--- src/rtl/fetch_unit.sv ---
// Instruction-fetch stage: drives the synchronous imem, buffers the
// returning {pc,instr} pairs and hands them to decode via valid/ready.
module fetch_unit #(
  parameter logic [31:0] RESET_PC  = 32'h0000_0000,
  parameter int          BUF_DEPTH = 3
) (
  input  logic        clk,
  input  logic        rst_n,
  output logic        imem_en,
  output logic [31:0] imem_pc,
  input  logic [31:0] imem_instr,
  input  logic        redirect_valid,
  input  logic [31:0] redirect_pc,
  input  logic        id_ready,
  output logic        if_valid,
  output logic [31:0] if_instr,
  output logic [31:0] if_pc
);

  localparam int PW = (BUF_DEPTH > 2) ? 2 : 1;
  localparam int CW = 3;

  logic [31:0]   r_fetch_pc;
  logic [31:0]   r_inflight_pc;
  logic          r_inflight;
  logic [CW-1:0] r_count;
  logic [PW-1:0] r_head;
  logic [PW-1:0] r_tail;
  logic [31:0]   r_buf_pc    [BUF_DEPTH];
  logic [31:0]   r_buf_instr [BUF_DEPTH];

  logic [CW:0]   w_occ;
  logic [31:0]   w_redir_pc;
  logic          w_issue;
  logic          w_push;
  logic          w_pop;
  logic          w_unused_lo;

  function automatic logic [PW-1:0] nxt(
    input logic [PW-1:0] p
  );
    if (32'(p) == BUF_DEPTH - 1) return '0;
    return p + 1'b1;
  endfunction

  assign w_unused_lo = ^redirect_pc[1:0];
  assign w_redir_pc  = {redirect_pc[31:2], 2'b00};

  // Occupancy counts the read in flight so the buffer can never overflow.
  assign w_occ   = {1'b0, r_count}
                 + {{CW{1'b0}}, r_inflight};
  assign w_issue = rst_n
                 & (redirect_valid
                   | (w_occ < (CW+1)'(BUF_DEPTH)));

  assign imem_en = w_issue;

  always_comb begin
    imem_pc = r_fetch_pc;
    if (!rst_n)
      imem_pc = RESET_PC;
    else if (redirect_valid)
      imem_pc = w_redir_pc;
  end

  assign if_valid = rst_n & (r_count != '0);
  assign if_pc    = if_valid
                  ? r_buf_pc[r_head] : '0;
  assign if_instr = if_valid
                  ? r_buf_instr[r_head] : '0;

  // A redirect kills both the returning read and the head handshake.
  assign w_push = rst_n & r_inflight
                & ~redirect_valid;
  assign w_pop  = if_valid & id_ready
                & ~redirect_valid;

  always_ff @(posedge clk) begin
    if (w_push) begin
      r_buf_pc[r_tail]    <= r_inflight_pc;
      r_buf_instr[r_tail] <= imem_instr;
    end
    if (w_issue)
      r_inflight_pc <= imem_pc;
  end

  always_ff @(posedge clk) begin
    if (!rst_n) begin
      r_fetch_pc <= RESET_PC;
      r_inflight <= 1'b0;
      r_count    <= '0;
      r_head     <= '0;
      r_tail     <= '0;
    end else begin
      assert (!(w_push
        && 32'(r_count) == BUF_DEPTH));
      r_inflight <= w_issue;
      if (w_issue)
        r_fetch_pc <= imem_pc + 32'd4;
      if (redirect_valid) begin
        r_count <= '0;
        r_tail  <= r_head;
      end else begin
        if (w_push)
          r_tail <= nxt(r_tail);
        if (w_pop)
          r_head <= nxt(r_head);
        unique case ({w_push, w_pop})
          2'b10:   r_count <= r_count + 1'b1;
          2'b01:   r_count <= r_count - 1'b1;
          default: r_count <= r_count;
        endcase
      end
    end
  end

endmodule

--- config.mk ---
export PLATFORM = asap7
export DESIGN_NAME = fetch_unit
export DESIGN_NICKNAME = d
export VERILOG_FILES = /design/src/rtl/fetch_unit.sv
export SDC_FILE = /design/constraint.sdc
export NUM_CORES = 1
export LEC_CHECK = 0
export BUFFER_PORTS_ARGS = -buffer_cell BUFx4_ASAP7_75t_R
export CORE_UTILIZATION = 59
export CORNER = TC
export CTS_CLUSTER_DIAMETER = 20
export CTS_CLUSTER_SIZE = 40
export DETAILED_ROUTE_END_ITERATION = 12
export PLACE_DENSITY = 0.8
export SLEW_MARGIN = 30
export SYNTH_ARGS = -nofsm -noshare
export SYNTH_HDL_FRONTEND = slang
export SYNTH_SLANG_ARGS = --single-unit
--- constraint.sdc ---
# times in ps, capacitances in fF
create_clock -name clk -period 500 [get_ports clk]
set_input_delay 125 -clock clk [delete_from_list [all_inputs] [get_ports clk]]
set_output_delay 125 -clock clk [all_outputs]
set_load 3 [all_outputs]
==> results.tsv <==
stage	metric	value	unit
outcome	status	complete, no violations	
synthesis	syn_area_per_cell	0.128	um2
global_route	largest net degree at the start of global routing	97	
sta	relative slew slack	46.5	%
global_route	Congestion Overflow GR	0	
placed_design	DPL Wire Length	2480	um
power_and_ir_drop	Pwr per Cell Area	7850	mW/mm2
worst_hold_path	hold path depth	2	
placed_design	number of port buffers	163	
critical_path	Crit path arrival time	359	ps
critical_path	Crit path top cell by count	BUFx4	
layout	commonest non-fill, non-tap cells in the layout	DFFHQNx1, BUFx4, NAND2x1	
sta	Slew Limit Fails	0	
sta	Final min period	484	ps
detailed_routing	vias	12800	
detailed_routing	DR vias/cell	7.44	
synthesis	main flop type after synthesis	DFFHQNx1	
sta	Setup-failing EPs final	0	
detailed_routing	Total Routed Length	3560	um
layout	design area	209	um2
clock_tree	CTS Buf Count	10	
power_and_ir_drop	clock network fraction of total power	15.8	%
synthesis	register area share after synthesis	40.4	%
synthesis	Netlist cell types	36	
worst_hold_path	Tightest Hold Check Type	in -> reg	
floorplanning	Starting Density	59.9	%
critical_path	critical path cell sequence	BUFx4 -> BUFx6f -> NAND2x1 -> NOR2x1 -> BUFx4	
floorplanning	Die Y	20.0	um
global_route	total track usage	10.5	%
layout	most common cell after layout, fill and taps aside	DFFHQNx1	
critical_path	r2r setup slk	152	ps
placed_design	Placed Area	206	um2
power_and_ir_drop	Lkg Pwr	0.193	uW
floorplanning	Die X	20.0	um
sta	clock skew	10.3	ps
layout	Nets	1654	
power_and_ir_drop	VDD IR max	3.25	mV
floorplanning	number of placement rows	66	
detailed_routing	remaining antenna violation count	0	
critical_path	Critical Path Stages	5	
layout	ant diodes	0	
power_and_ir_drop	sequential share of power	58.3	%
floorplanning	I/O Pins	166	
clock_tree	Reg clk slew, reported paths	47	ps
power_and_ir_drop	Sw Ratio	27.8	%
detailed_routing	drt first pass iters	4	
synthesis	syn_nets	1568	
sta	Final Cycle Share	96.8	%
critical_path	endpoint class of the critical path	output pin	
sta	RSZ-0062 raised after global routing	no	
placed_design	routability cong.	0.539	
detailed_routing	drt initial violations	335	
detailed_routing	wire per inst	2.07	um
critical_path	worst path required time	375	ps
critical_path	WP buf/inv	3	
clock_tree	clock tree root driver cell	BUFx4	
floorplanning	die area	401	um2
clock_tree	clk sinks	266	
sta	Hold Vio Cnt, Final	0	
synthesis	flops & latches, synth	266	
power_and_ir_drop	NetSw	455	uW
synthesis	Yosys warnings	1	
clock_tree	H-tree depth	1	
sta	Max Freq	2070	MHz
layout	Layout area overhead	8.77	%
clock_tree	Clk Latency, worst-skew pair	93	ps
clock_tree	CTS tree	done	
synthesis	top cells by area, synth	DFFHQNx1, OA21x2, NAND2x1, NOR2x1, AO21x1	
sta	Worst-Margin Slew	171	ps
critical_path	critical path's largest stage delay	76	ps
critical_path	Setup crit start kind	input port	
synthesis	Synth Instances	1500	
critical_path	CP top delay family	simple AND/OR/NAND/NOR gates	
synthesis	Post-synth ARST share	0	%
power_and_ir_drop	internal power	1180	uW
sta	setup TNS	0	ps
power_and_ir_drop	combinational power share	25.9	%
critical_path	Register-to-Register Path Depth	8	
global_route	global-route wire length before repair	5720	um
critical_path	critical path fanouts, max	49	
synthesis	Syn Std Cell Area	192	um2
global_route	vias in the first global route	11600	
critical_path	Crit Path Category	in -> out	
floorplanning	core box area	320	um2
run	max_cap viols	0	
clock_tree	Clock Tree Buf Depth	3	
synthesis	Yosys top cell area share	40.4	%
critical_path	slowest CP cell	NAND2x1	
synthesis	post-synth top area cell	DFFHQNx1	
layout	fraction of layout cells with a size suffix above 1	36.3	%
detailed_routing	# DRC	0	
-- registers in the layout, indices dropped and copies added (netlist names), named ones only --
signal	count
r_buf_pc	96
r_head	2
r_inflight_pc	32
r_fetch_pc	32
r_buf_instr	96
r_tail	2
r_inflight	1
r_count	3
-- area by class of cell --
type | instances | area, um2
fillers | 1748 | 112
multi-input cells | 999 | 99.1
flip-flops and latches | 266 | 77.6
repair buffers | 201 | 21.1
inverters | 108 | 4.75
well taps | 132 | 3.85
clock buffers | 13 | 1.85
clock inverters | 1 | 0.379
-- per-layer routing --
layer  global-route usage [%]  routed length [um]  vias up
M7                          0                   0        -
M5                       1.41                  67        0
M1                          -                   -     5157
M2                       26.4                1480     6930
M3                       20.9                1680      632
M6                          0                   0        0
M4                       2.50                 335       78
-- power groups by stage --
stage	clock network, uW	registers [uW]	logic (uW)
6_report	259	955	425
5_1_grt	276	963	447
4_1_cts	261	956	425
3_5_place_dp	0	985	422
3_3_place_gp	0	984	416
2_1_floorplan	0	975	365
-- per-stage QoR --
stage,std cells,util [%],hold WS [ps],total power (uW),worst slack [ps]
3_5_place_dp,1701,64.2,54.8,1410,42.6
5_1_grt,1720,65.1,46.4,1690,1.41
2_1_floorplan,1500,-,53.4,1340,23.3
4_1_cts,1716,65.0,53.4,1640,6.33
3_3_place_gp,1701,64.2,54.4,1400,44.9
6_report,1720,65.1,52.5,1640,16.1
-- cell families (layout without fill, tap and decap cells) --
logic type	after synthesis	after routing	synth area share (%)
DFF	266	266	40.4
buffers and inverters	235	323	7.93
and+or+nand+nor	513	513	24.3
xor gates and xnor gates	24	24	2.04
AOI/OAI and AO/OA	462	462	25.3
-- cell usage after synthesis (6+ instances only) --
cell type and count:
NAND3x1 15, DFFHQNx1 266, AO22x1 10, OR2x2 12, OA211x2 98, BUFx2 107
OR3x1 50, NOR2x1 155, AND3x1 8, BUFx3 11, AND2x2 86, XNOR2x2 17
NAND2x1 156, INVx1 106, AOI21x1 45, OAI21x1 16, OR4x1 19, OA21x2 140
AO21x1 137, OAI22x1 6
-- worst paths after layout --
kind	from	end
setup / recovery	rst_n	imem_pc[0]
hold / removal	imem_instr[30]	r_buf_instr[2][30]
setup reg to reg	r_inflight	r_fetch_pc[20]
hold reg to reg	r_buf_pc[2][7]	r_buf_pc[2][7]
-- repair_timing --
| action | 4_1_cts | 5_1_grt |
|---|---|---|
| setup buffers | 1 | 4 |
| hold buffers | 0 | 0 |
| gates resized for setup | 1 | 2 |
| pin swaps | 0 | 1 |
| endpoints found under the setup margin | 48 | 44 |
(Power assumes the default switching activity.)
